## config.mk

```make
export PLATFORM = ihp-sg13g2
export DESIGN_NAME = id_ex_stage
export DESIGN_NICKNAME = d
export VERILOG_FILES = /design/src/rtl/id_ex_stage.sv
export SDC_FILE = /design/constraint.sdc
export NUM_CORES = 1
export LEC_CHECK = 0
export BUFFER_PORTS_ARGS = -buffer_cell sg13g2_buf_2
export CAP_MARGIN = 15
export CORE_MARGIN = 24
export CORE_UTILIZATION = 53
export CTS_CLUSTER_SIZE = 5
export DETAILED_ROUTE_END_ITERATION = 6
export PLACE_DENSITY = 0.91
export SLEW_MARGIN = 30
export SYNTH_ARGS = -nofsm -noshare
export SYNTH_HDL_FRONTEND = slang
export SYNTH_SLANG_ARGS = --single-unit
```

## constraint.sdc

```tcl
create_clock -name clk_i -period 4.2 [get_ports clk_i]
set_clock_uncertainty 0.15 [all_clocks]
set_input_delay 0.42 -clock clk_i [delete_from_list [all_inputs] [get_ports clk_i]]
set_output_delay 0.42 -clock clk_i [all_outputs]
set_load 0.005 [all_outputs]
```

## src/rtl/id_ex_stage.sv

```systemverilog
// rtl/id_ex_stage.sv - ID/EX pipeline register with load-use hazard detection
// and a saturating bubble counter.
module id_ex_stage #(
    parameter int DATA_W = 32,
    parameter int CNT_W  = 16
) (
    input  logic              clk_i,
    input  logic              rst_i,
    input  logic              Hold_i,
    input  logic              Flush_i,
    input  logic              RegDst_i,
    input  logic              ALUSrc_i,
    input  logic              MemRead_i,
    input  logic              MemWrite_i,
    input  logic              RegWrite_i,
    input  logic              MemToReg_i,
    input  logic [1:0]        ALUOp_i,
    input  logic              UsesRt_i,
    input  logic [DATA_W-1:0] RSdata_i,
    input  logic [DATA_W-1:0] RTdata_i,
    input  logic [DATA_W-1:0] Imm_i,
    input  logic [4:0]        RSaddr_i,
    input  logic [4:0]        RTaddr_i,
    input  logic [4:0]        RDaddr_i,
    output logic              EX_RegDst_o,
    output logic              EX_ALUSrc_o,
    output logic              EX_MemRead_o,
    output logic              EX_MemWrite_o,
    output logic              EX_RegWrite_o,
    output logic              EX_MemToReg_o,
    output logic [1:0]        EX_ALUOp_o,
    output logic [DATA_W-1:0] EX_RSdata_o,
    output logic [DATA_W-1:0] EX_RTdata_o,
    output logic [DATA_W-1:0] EX_Imm_o,
    output logic [4:0]        EX_RSaddr_o,
    output logic [4:0]        EX_RTaddr_o,
    output logic [4:0]        EX_RDaddr_o,
    output logic              EX_Valid_o,
    output logic              Stall_o,
    output logic [CNT_W-1:0]  BubbleCnt_o
);

    logic              r_regdst;
    logic              r_alusrc;
    logic              r_memread;
    logic              r_memwrite;
    logic              r_regwrite;
    logic              r_memtoreg;
    logic [1:0]        r_aluop;
    logic [DATA_W-1:0] r_rsdata;
    logic [DATA_W-1:0] r_rtdata;
    logic [DATA_W-1:0] r_imm;
    logic [4:0]        r_rsaddr;
    logic [4:0]        r_rtaddr;
    logic [4:0]        r_rdaddr;
    logic              r_valid;
    logic [CNT_W-1:0]  r_cnt;

    logic w_rs_match;
    logic w_rt_match;
    logic w_stall;
    logic w_bubble;
    logic w_cnt_max;

    // A load in EX whose destination is read by the ID instruction cannot be
    // forwarded in time, so ID must wait one cycle.
    assign w_rs_match = (r_rtaddr == RSaddr_i);
    assign w_rt_match = UsesRt_i & (r_rtaddr == RTaddr_i);
    assign w_stall    = r_valid & r_memread & (r_rtaddr != 5'd0) & (w_rs_match | w_rt_match);
    assign w_bubble   = w_stall | Flush_i;
    assign w_cnt_max  = &r_cnt;

    always_ff @(posedge clk_i) begin
        if (rst_i) begin
            r_regdst   <= 1'b0;
            r_alusrc   <= 1'b0;
            r_memread  <= 1'b0;
            r_memwrite <= 1'b0;
            r_regwrite <= 1'b0;
            r_memtoreg <= 1'b0;
            r_aluop    <= 2'b00;
            r_rsdata   <= '0;
            r_rtdata   <= '0;
            r_imm      <= '0;
            r_rsaddr   <= 5'd0;
            r_rtaddr   <= 5'd0;
            r_rdaddr   <= 5'd0;
            r_valid    <= 1'b0;
            r_cnt      <= '0;
        end else if (!Hold_i) begin
            r_rsdata <= RSdata_i;
            r_rtdata <= RTdata_i;
            r_imm    <= Imm_i;
            r_rsaddr <= RSaddr_i;
            r_rtaddr <= RTaddr_i;
            r_rdaddr <= RDaddr_i;
            if (w_bubble) begin
                r_regdst   <= 1'b0;
                r_alusrc   <= 1'b0;
                r_memread  <= 1'b0;
                r_memwrite <= 1'b0;
                r_regwrite <= 1'b0;
                r_memtoreg <= 1'b0;
                r_aluop    <= 2'b00;
                r_valid    <= 1'b0;
                if (!w_cnt_max) begin
                    r_cnt <= r_cnt + 1'b1;
                end
            end else begin
                r_regdst   <= RegDst_i;
                r_alusrc   <= ALUSrc_i;
                r_memread  <= MemRead_i;
                r_memwrite <= MemWrite_i;
                r_regwrite <= RegWrite_i;
                r_memtoreg <= MemToReg_i;
                r_aluop    <= ALUOp_i;
                r_valid    <= 1'b1;
            end
        end
    end

    assign EX_RegDst_o   = r_regdst;
    assign EX_ALUSrc_o   = r_alusrc;
    assign EX_MemRead_o  = r_memread;
    assign EX_MemWrite_o = r_memwrite;
    assign EX_RegWrite_o = r_regwrite;
    assign EX_MemToReg_o = r_memtoreg;
    assign EX_ALUOp_o    = r_aluop;
    assign EX_RSdata_o   = r_rsdata;
    assign EX_RTdata_o   = r_rtdata;
    assign EX_Imm_o      = r_imm;
    assign EX_RSaddr_o   = r_rsaddr;
    assign EX_RTaddr_o   = r_rtaddr;
    assign EX_RDaddr_o   = r_rdaddr;
    assign EX_Valid_o    = r_valid;
    assign Stall_o       = w_stall;
    assign BubbleCnt_o   = r_cnt;

endmodule
```

[Yosys cells after proc, flatten, opt, wreduce, memory -nomap -nowiden]
Index checks and enable logic that the tools add are counted.
Word-level totals
  word-level logic and storage cells: 37
  output and inout bits: 137
  flip-flop bits (word level): 136
  input bits: 124
Cells by class
  add/sub/neg operators: 1
  eq/ne operators: 2
  bitwise operators: 8
  reductions and logical operators: 3
  mux-type cells: 8
Operators by type and width (number)
  16-bit by 1-bit adder with 16-bit output, second input constant: 1
  16-bit AND reduction: 1
  5-bit == test: 2
  1-bit 2-to-1 mux: 7
  5-bit nonzero test: 1
  1-bit bitwise AND: 4
  3-bit AND reduction: 1
  2-bit 2-to-1 mux: 1
  1-bit NOT: 2
  1-bit bitwise OR: 2

[Depth between registers and ports, before layout]
Gate-level depths: netlist (run 1).
  depth in word-level cells: 6
  gate-level depth with buffers: 8
  gate-level depth less buffers: 6

[Worst setup path after synthesis (run 1)]
Ideal clock, no wire load.
  kind: in2reg
  start: input RTaddr_i[3]
  end: register r_cnt[14], in the netlist BubbleCnt_o[14]
  data required time: 3932 ps
  arrival: 1289 ps
  stages: 7
  slack: 2643 ps
  cell sequence: xor2_1 > nor4_1 > a22oi_1 > o21ai_1 > buf_1 > nand3_1 > mux2_1
On the way
  cells in the longest elaborated chain, start to end: 6
RTL lines
  from (decl): line 23  | input logic [4:0] RTaddr_i,
  5-bit == test: line 68  | assign w_rt_match = UsesRt_i & (r_rtaddr == RTaddr_i);
  1-bit bitwise AND: line 68
  1-bit bitwise OR: line 69  | assign w_stall = r_valid & r_memread & (r_rtaddr != 5'd0) & (w_rs_match | w_rt_match);
  1-bit bitwise AND: line 69
  1-bit bitwise OR: line 70  | assign w_bubble = w_stall | Flush_i;
  3-bit AND reduction (no line)
  to (signal assigned): line 107  | r_cnt <= r_cnt + 1'b1;
  to (decl): line 57  | logic [CNT_W-1:0] r_cnt;
No other way between the ends.
A chain may end at the register's enable or synchronous reset.

[Worst setup path in the final report (run 1)]
  start: register r_rtaddr[3], in the netlist EX_RTaddr_o[3]
  end: output Stall_o
On the way
  cells in the longest elaborated chain, start to end: 4
  elaborated cells between the ends (all ways): 7
  those cells by class: 2 x eq/ne; 4 x bitwise; 1 x reduce/logical
RTL lines
  from (decl): line 54  | logic [4:0] r_rtaddr;
  from (signal assigned): line 95  | r_rtaddr <= RTaddr_i;
  5-bit == test: line 68
  1-bit bitwise AND: line 68
  1-bit bitwise OR: line 69
  1-bit bitwise AND *: line 69
  to (decl): line 39  | output logic Stall_o,
Every way passes the cells marked *; elsewhere a longest branch is shown, timed or not.

==> results of run 1 <==
worst max-delay path, cell delays in order, from the launching register on:
cell and delay [ns]:
dfrbpq_1 0.23, xor2_1 0.13, nor4_1 0.22, a22oi_1 0.15, nor2_1 0.09, buf_2 0.10
how the worst max path moves through the flow:
stage / start / slack, ns / end
floorplan: RTaddr_i[3] / 2.64 / BubbleCnt_o[14]
finish: EX_RTaddr_o[3] / 2.35 / Stall_o
global placement: Hold_i / 2.37 / EX_RTdata_o[26]
detailed placement: rst_i / 2.33 / EX_Imm_o[25]
global route: EX_RTaddr_o[4] / 2.27 / Stall_o
CTS: EX_RTaddr_o[3] / 2.36 / Stall_o
layout make-up:
type | instances | share of cell area
Multi-Input combinational cell | 440 | 0.240
Clock buffer | 49 | 0.0951
Timing Repair Buffer | 316 | 0.175
Tie cell | 136 | 0.0624
Inverter | 12 | 0.00424
Clock inverter | 8 | 0.00275
Sequential cell | 136 | 0.421
Yosys cell counts (3+ instances only):
library cell | instances | area (sq um)
inv_1 | 11 | 59.9
nor3_1 | 3 | 27.2
dfrbpq_1 | 136 | 6660
nor2_1 | 5 | 36.3
nand3_1 | 6 | 54.4
or3_1 | 3 | 38.1
o21ai_1 | 8 | 72.6
nor2b_1 | 5 | 45.4
nand4_1 | 6 | 65.3
and2_1 | 12 | 109
buf_1 | 41 | 298
xor2_1 | 9 | 131
nand2_1 | 225 | 1630
a21oi_1 | 124 | 1120
xnor2_1 | 5 | 72.6
a21o_1 | 13 | 165
through the flow:
step / setup slack, ns / instance area, sq um / power, uW
4_1_cts: 2.36 / 15800 / 3670
2_1_floorplan: 2.64 / 11900 / 1940
3_3_place_gp: 2.37 / 14300 / 2050
5_1_grt: 2.27 / 15800 / 3760
3_5_place_dp: 2.33 / 14300 / 2060
6_report: 2.35 / 15800 / 3660
routing by layer:
| layer | share of wire | wire length [um] | track usage |
|---|---|---|---|
| Metal2 | 0.56 | 16800 | 0.289 |
| Metal3 | 0.40 | 11900 | 0.147 |
| Metal4 | 0.039 | 1170 | 0.00392 |
| Metal5 | 0.00020 | 6 | 0 |
power by group:
part / switching [uW] / total [uW] / internal (uW)
Combinational: 113 / 204 / 91.3
Clock: 479 / 1610 / 1130
Sequential: 22.9 / 1850 / 1820
registers in the layout, summed over array words and instances, names as in the netlist:
| signal | flops |
|---|---|
| EX_Imm_o | 32 |
| EX_RSdata_o | 32 |
| EX_RTdata_o | 32 |
| BubbleCnt_o | 16 |
| EX_RDaddr_o | 5 |
| EX_RSaddr_o | 5 |
| EX_RTaddr_o | 5 |
| EX_ALUOp_o | 2 |
| EX_ALUSrc_o | 1 |
| EX_MemRead_o | 1 |
| EX_MemToReg_o | 1 |
| EX_MemWrite_o | 1 |
| EX_RegDst_o | 1 |
| EX_RegWrite_o | 1 |
| EX_Valid_o | 1 |
cell families after synthesis:
logic type,after synthesis,synth area share
simple gates,277,0.199
compound gates,148,0.129
flops,136,0.612
buf+inv,56,0.0387
xor+xnor,14,0.0187
mux,1,0.00167
other cells,1,0.000667
==> qor.csv, run 1 <==
stage,metric,value,unit
global_routing,grt_pass1_wl,42.9,mm
timing,worst_pin_slew,0.299,ns
global_routing,antenna_found_initial,0,
floorplan,ios,261,
placed_design,hpwl,23.0,mm
pwr,power_density,231,mW/mm^2
drt,detail-route-antenna-nets,0,
global_routing,grt_pass1_vias,5756,
cts,path_clk_slew,0.03,ns
logic_synthesis,synth.avg_cell_area,17.2,sq um
layout,final_util,0.791,
layout,n_antenna_cell,0,
cts,numCtsBuffers,49,
hold_path,min_to,EX_RSdata_o[31],
floorplan,initial_core_util,0.544,
drt,first_pass_iters,5,
timing,slew_headroom,0.881,
layout,final-seq-area,0.00666,sq mm
timing,hold_viol_final,0,
layout,fin_cells,1097,
drt,avgRoutedWirePerCell,27.2,um
layout,final_cell_mix,"buf_2, nand2_1, dfrbpq_1, tiehi, a21oi_1",
pwr,vdd_drop_max,11.3,mV
drt,drc_errors,0,
placed_design,io_buffers,260,
status,failed_checks,max-fanout violations,
timing,drv_fanout,1,
floorplan,rows,37,
drt,via_count,5793,
layout,layout_commonest_cell,buf_2,
timing,setup_viol,0,
logic_synthesis,ys_warn_count,1,
setup_path,worst_ep_arrival_time,1.28,ns
logic_synthesis,yosysSeqAreaShare,0.612,
drt,routed_wl,29.8,mm
logic_synthesis,synth.distinct_cells,30,
setup_path,worstSetupEndpointType,output port,
drt,vias_per_cell,5.28,
cts,cts-root-buf,buf_8,
cts,insertion_delay,0.36,ns
setup_path,ff2ff_setup_slack,2.40,ns
layout,area_growth,45.4,%
pwr,power_leakage,0.379,uW
floorplan,die_x,191,um
placed_design,dp_cells,1040,
status,status,"finished, violations left",
cts,cts_resized,0,
logic_synthesis,synth_cells,633,
cts,htree_num_levels,5,
timing,finalHoldWorstSlack,0.0430,ns
cts,cts_tree,done,
timing,period_share,0.441,
layout,nets,1215,
setup_path,worst_r2r_endpoint,BubbleCnt_o[13],
timing,fin_crit,1.85,ns
timing,slew_violations,0,
layout,fill_cells,821,
setup_path,crit_fanout,5,
setup_path,critPathKind,reg -> out,
timing,fin_tns_setup,0,ns
global_routing,grt_max_degree,17,
global_routing,grt_overflow,0,
global_routing,grt_usage,0.106,
run,cap_violations,0,
cts,cts_setup_buffers,0,
drt,first_iter_violations,411,
timing,clock.fmax,0.540,GHz
cts,clk_path_buf_depth,3,
hold_path,min_path_type,in -> reg,
floorplan,tap_cells,0,
setup_path,r2r_cells,7,
layout,multi_input_area,0.00379,sq mm
logic_synthesis,synth_ff_type,dfrbpq_1,
cts,holdBufCountCts,0,
logic_synthesis,syn-cell-area,0.0109,sq mm
timing,rsz0062_at_grt,no,
hold_path,hold_path_startpoint,rst_i,
setup_path,critPathRequiredTime,3.63,ns
floorplan,core-area,0.0200,sq mm
setup_path,cp-start-kind,register,
logic_synthesis,ys_seq_elements,136,
cts,clock-sinks,136,
placed_design,place.gp.congestion,0.574,
layout,drive_gt1_frac,0.286,
setup_path,timing.rr.start,BubbleCnt_o[0],
floorplan,die_area,0.0366,sq mm
hold_path,min_path_cells,2,
floorplan,die-height,191,um
Note: power is estimated with default switching activity, not from simulation.
==> run 2, diff against run 1 <==
- CORE_UTILIZATION: 53 -> 45
- PLACE_DENSITY: 0.91 -> 0.82
- clock period: 4.2 -> 1.6 ns (I/O delays scaled with it)
==> run 2 against run 1 <==
Net effect: the flow still finishes with violations (max-fanout violations); critical path depth rose by 2; global-route usage up 0.60 points; register-to-register slack worse by 2.4 ns; cell count rose by 13%; combinational power grew to 3.7 times the previous value; cell area increased by 14%; total power rose to 2.7 times the previous value.
==> qor.csv, run 2 (synthesis gave the netlist of run 1 again) <==
stage,metric,value,unit
floorplan,rows,40,
drt,detail-route-antenna-nets,0,
hold_path,min_path_type,in -> reg,
setup_path,crit_fanout,8,
timing,fin_tns_setup,0,ns
timing,slew_violations,0,
cts,clock-sinks,136,
setup_path,worst-path-buf-inv,1,
drt,drc_errors,0,
timing,hold_viol_final,0,
global_routing,grt_max_degree,17,
cts,numCtsBuffers,49,
timing,slew_headroom,0.879,
setup_path,critPathRequiredTime,1.69,ns
run,cap_violations,0,
drt,first_iter_violations,472,
pwr,power_density,546,mW/mm^2
pwr,vdd_drop_max,12.8,mV
layout,nets,1358,
setup_path,critPathKind,reg -> reg,
hold_path,min_to,BubbleCnt_o[2],
layout,layout_commonest_cell,buf_2,
global_routing,grt_pass1_vias,6659,
timing,worst_pin_slew,0.303,ns
layout,fill_cells,914,
floorplan,ios,261,
placed_design,place.gp.congestion,0.597,
cts,insertion_delay,0.37,ns
setup_path,slowest_stage,dfrbpq_1,
global_routing,antenna_found_initial,0,
layout,n_antenna_cell,0,
floorplan,die_x,204,um
setup_path,slowest_delay,0.22,ns
timing,fin_crit,1.56,ns
placed_design,io_buffers,260,
placed_design,hpwl,23.5,mm
setup_path,crit_top_cell,nand4_1,
drt,routed_wl,35.6,mm
pwr,power_leakage,0.508,uW
floorplan,tap_cells,0,
timing,clock.fmax,0.639,GHz
status,failed_checks,max-fanout violations,
drt,vias_per_cell,5.38,
setup_path,worstSetupEndpointType,register,
floorplan,core-area,0.0234,sq mm
setup_path,r2r_cells,7,
floorplan,initial_core_util,0.464,
cts,cts-root-buf,buf_8,
timing,setup_viol,0,
setup_path,crit_chain,"nand4_1, nor3_2, nand4_1, o21ai_1, buf_4, nand3_1, a21oi_1",
layout,area_growth,65.9,%
setup_path,cp_top_family,simple AND/OR/NAND/NOR gates,
drt,avgRoutedWirePerCell,28.7,um
cts,path_clk_slew,0.03,ns
global_routing,grt_pass1_wl,51.8,mm
hold_path,hold_path_startpoint,Hold_i,
layout,final_util,0.770,
floorplan,die_area,0.0414,sq mm
drt,via_count,6666,
timing,period_share,0.978,
cts,cts_tree,done,
setup_path,worst_r2r_endpoint,BubbleCnt_o[10],
setup_path,ff2ff_setup_slack,0.04,ns
setup_path,cp-start-kind,register,
status,status,"finished, violations left",
cts,htree_num_levels,5,
global_routing,grt_overflow,0,
layout,final_cell_mix,"buf_2, nand2_1, tiehi, dfrbpq_1, dlygate4sd3_1",
setup_path,worst_ep_arrival_time,1.65,ns
global_routing,grt_usage,0.112,
cts,clk_path_buf_depth,3,
drt,first_pass_iters,4,
layout,drive_gt1_frac,0.263,
floorplan,die-height,204,um
setup_path,timing.rr.start,BubbleCnt_o[6],
hold_path,min_path_cells,5,
timing,drv_fanout,1,
run 2: changes by cell type in the layout (fill, tap and decap cells not counted):
cell           change
buf_1             +11
nor3_2             +1
dfrbpq_2           +3
dfrbpq_1           -3
nor4_2             +1
nor4_1             -1
buf_4              +1
buf_8              +1
buf_2              +5
dlygate4sd3_1    +125
nor3_1             -1
run 2: per-layer routing:
| metal | vias to the layer above | routed length, um | track usage |
|---|---|---|---|
| Metal4 | 2 | 1410 | 0.00264 |
| Metal2 | 3148 | 19700 | 0.301 |
| Metal3 | 243 | 14500 | 0.160 |
| Metal1 | 3273 | - | - |
| Metal5 | - | 0 | 0 |
run 2: how the worst max path moves through the flow:
stage                         from              end  cells after the start
finish              BubbleCnt_o[6]  BubbleCnt_o[10]                      7
global route        BubbleCnt_o[7]  BubbleCnt_o[10]                      7
CTS                    RTaddr_i[4]          Stall_o                      7
detailed placement     RTaddr_i[3]    EX_ALUOp_o[0]                      7
global placement       RTaddr_i[3]    EX_MemToReg_o                      7
floorplan           BubbleCnt_o[2]  BubbleCnt_o[10]                      7
run 2: worst min-delay path: cells and delay by family:
family / cells / cell delay [ns]
AND/OR/NAND/NOR: 2 / 0.13
buffers and inverters: 1 / 0.09
AO/OA/AOI/OAI: 1 / 0.08
XOR/XNOR: 1 / 0.06
run 2: per-stage QoR:
stage	area, sq um	instances	setup slack, ns	total power, uW	hold slack [ns]
2_1_floorplan	11900	768	0.203	5090	0.120
3_3_place_gp	14400	1053	0.0895	5390	0.136
3_5_place_dp	14400	1053	0.0568	5400	0.141
4_1_cts	18000	1235	0.0162	9820	0.00740
5_1_grt	18000	1240	-0.0698	10100	0.0275
6_report	18000	1240	0.0356	9860	0.0410
run 2: repair_timing:
action,4_1_cts,5_1_grt
setup buffers,0,5
endpoints found under the setup margin,0,20
hold buffers,125,0
gates resized for setup,0,5
endpoints found under the hold margin,122,0
run 2: final cells by class:
cell class                      instances  area (sq um)  share of cell area
Sequential cell                       136          6670               0.369
Timing Repair Buffer                  459          4970               0.275
Multi-Input combinational cell        440          3810               0.211
Clock buffer                           49          1500              0.0833
Tie cell                              136           987              0.0547
Inverter                               12          67.1             0.00372
Clock inverter                          8          43.5             0.00241
run 2: report_power, final:
| group | switching (uW) | internal, uW |
|---|---|---|
| Combinational | 354 | 411 |
| Clock | 1270 | 2980 |
| Sequential | 61.6 | 4790 |
==> run 3, diff against run 2 <==
- ABC_AREA: unset -> 1
==> run 3 against run 2 <==
Net effect: the flow still finishes with violations (max-fanout violations); global-route usage is 0.36 points higher; hold slack worse by 0.016 ns; non-clock buffer count is 19 higher; first-iteration DRC count is 19% higher; die area is 1.4% higher; fmax is 1.5% lower; critical path type unchanged; largest power group unchanged.
==> qor.csv, run 3 <==
stage,metric,value,unit
placed_design,io_buffers,260,
timing,worst_pin_slew,0.190,ns
timing,fin_tns_setup,0,ns
layout,final_cell_mix,"buf_2, tiehi, dfrbpq_1, inv_1, dlygate4sd3_1",
setup_path,worstSetupEndpointType,register,
setup_path,worst-path-buf-inv,1,
timing,slew_violations,0,
global_routing,grt_pass1_vias,6834,
layout,fill_cells,877,
setup_path,crit_chain,"nand2_2, nor3_2, nand4_1, nor3_2, nand4_1, nor3_2, nand2_1, nand2_2, nand2_2, buf_4, nor2_2, nor2_2",
layout,fin_cells,1284,
run,cap_violations,0,
cts,insertion_delay,0.36,ns
drt,dr_wl_metal3,14.4,mm
timing,hold_viol_final,0,
layout,area_growth,66.2,%
logic_synthesis,synthTopCellsByArea,"dfrbpq_1, a21oi_1, o21ai_1",
logic_synthesis,synth_ff_type,dfrbpq_1,
drt,metal4WireLength,2.03,mm
timing,rsz0062_at_grt,yes,
layout,n_antenna_cell,0,
layout,final_util,0.779,
placed_design,dp_cells,1096,
logic_synthesis,synth.avg_cell_area,16.8,sq um
drt,routed_wl,37.2,mm
global_routing,grt_pass1_wl,53.7,mm
pwr,power_leakage,0.519,uW
cts,clock-sinks,136,
global_routing,grt_overflow,0,
drt,detail-route-antenna-nets,0,
logic_synthesis,syn-cell-area,0.0111,sq mm
setup_path,ff2ff_setup_slack,0.01,ns
floorplan,die_area,0.0420,sq mm
layout,drive_gt1_frac,0.289,
status,status,"finished, violations left",
timing,clock.fmax,0.630,GHz
global_routing,grt_max_degree,17,
layout,multi_input_area,0.00335,sq mm
global_routing,antenna_found_initial,0,
logic_synthesis,yosysMostFrequentCell,dfrbpq_1,
floorplan,ios,261,
setup_path,crit_fanout,6,
setup_path,critPathKind,reg -> reg,
logic_synthesis,synth_cells,659,
drt,wl_metal2,20.7,mm
pwr,power_density,551,mW/mm^2
floorplan,initial_core_util,0.468,
floorplan,core-area,0.0237,sq mm
cts,cts_tree,done,
cts,clk_path_buf_depth,3,
drt,via_count,6967,
cts,path_clk_slew,0.03,ns
placed_design,hpwl,24.2,mm
timing,fin_crit,1.59,ns
timing,setup_viol,0,
cts,htree_num_levels,5,
layout,final-seq-area,0.00668,sq mm
drt,drc_errors,0,
floorplan,die-height,205,um
timing,drv_fanout,1,
drt,avgRoutedWirePerCell,28.9,um
logic_synthesis,ys_warn_count,1,
floorplan,die_x,205,um
placed_design,place.gp.congestion,0.601,
status,failed_checks,max-fanout violations,
floorplan,rows,40,
setup_path,slowest_delay,0.19,ns
floorplan,tap_cells,0,
drt,vias_per_cell,5.43,
drt,first_pass_iters,4,
layout,nets,1402,
logic_synthesis,synth_top_cell_by_area,dfrbpq_1,
setup_path,worst_ep_arrival_time,1.69,ns
cts,cts-root-buf,buf_8,
setup_path,cp_top_family,simple AND/OR/NAND/NOR gates,
logic_synthesis,synth.distinct_cells,24,
drt,first_iter_violations,563,
logic_synthesis,netlist_top_cells_count,"dfrbpq_1, inv_1, a21oi_1, o21ai_1, buf_1",
setup_path,critPathRequiredTime,1.70,ns
timing,slew_headroom,0.924,
cts,numCtsBuffers,49,
pwr,vdd_drop_max,9.75,mV
setup_path,slowest_stage,dfrbpq_2,
pwr,power,10200,uW
layout,layout_commonest_cell,buf_2,
global_routing,grt_usage,0.115,
logic_synthesis,yosysTopAreaCellShare,0.601,
logic_synthesis,yosysSeqAreaShare,0.601,
setup_path,cp-start-kind,register,
timing,period_share,0.993,
hold_path,min_path_type,in -> reg,
logic_synthesis,ys_seq_elements,136,
-- run 3: cell count changes after synthesis, sizes merged, moves of 5 or more --
cell | previous run | this run
nand2 | 225 | 21
a22oi | 1 | 10
or3 | 5 | 0
xnor2 | 5 | 15
nand3 | 6 | 22
a21o | 13 | 0
inv | 12 | 123
and2 | 12 | 0
a21oi | 124 | 119
xor2 | 9 | 0
o21ai | 8 | 119
nor2 | 5 | 35
-- run 3: kinds of logic after synthesis --
kind of cell,after synthesis,share of synthesized area
AO/OA/AOI/OAI,248,0.205
buffers and inverters,168,0.0979
flip-flops,136,0.601
AND/OR/NAND/NOR,91,0.0761
XOR/XNOR,15,0.0196
other,1,0.000655
-- run 3: worst reg2reg max path: stages, from the launching register on --
cell and delay [ns]:
dfrbpq_2 0.19, nand2_2 0.07, nor3_2 0.08, nand4_1 0.15
nor3_2 0.11, nand4_1 0.15, nor3_2 0.13, nand2_1 0.09
nand2_2 0.08, nand2_2 0.07, buf_4 0.10, nor2_2 0.06
nor2_2 0.04
-- run 3: timing repair --
action                                  4_1_cts  5_1_grt
hold endpoints to repair                    124        0
pin swaps                                     0        7
setup buffers                                 0       13
cloned                                        0        0
gates resized for setup                       1       10
endpoints found under the setup margin        3       22
hold buffers                                122        0
-- run 3: cell type report --
class | count | area share
multi-input combinational | 354 | 0.182
clock buffer | 49 | 0.0817
tie | 136 | 0.0536
sequential | 136 | 0.362
clock inverter | 8 | 0.00236
timing repair buffer | 478 | 0.281
inverter | 123 | 0.0369
-- run 3: where the power goes --
| part | switching, uW | total (uW) | internal, uW |
|---|---|---|---|
| Combinational | 472 | 962 | 489 |
| Clock | 1280 | 4250 | 2970 |
| Sequential | 87.0 | 4930 | 4850 |
-- run 3: worst paths after layout --
check / from / end / cells past startpoint
worst max-delay path: BubbleCnt_o[1] / BubbleCnt_o[6] / 12
worst min-delay path: Flush_i / BubbleCnt_o[14] / 5
worst max register to register: BubbleCnt_o[1] / BubbleCnt_o[6] / 12
worst min register to register: EX_RSdata_o[30] / EX_RSdata_o[30] / 2
-- run 3: layer usage --
| metal | global-route usage | vias up | part of all wire |
|---|---|---|---|
| Metal5 | 0 | - | 0.00027 |
| Metal3 | 0.161 | 285 | 0.39 |
| Metal1 | - | 3383 | - |
| Metal2 | 0.311 | 3297 | 0.56 |
| Metal4 | 0.00693 | 2 | 0.055 |
-- run 3: per-stage QoR --
step	hold WS, ns	setup WS [ns]	cell area [sq um]
final	0.0247	0.0116	18400
after detailed placement	0.130	-0.0174	14800
after global placement	0.124	0.0359	14800
after CTS	0.00757	0.0191	18300
after global routing	0.0304	-0.108	18400
after floorplan	0.123	-0.165	12100
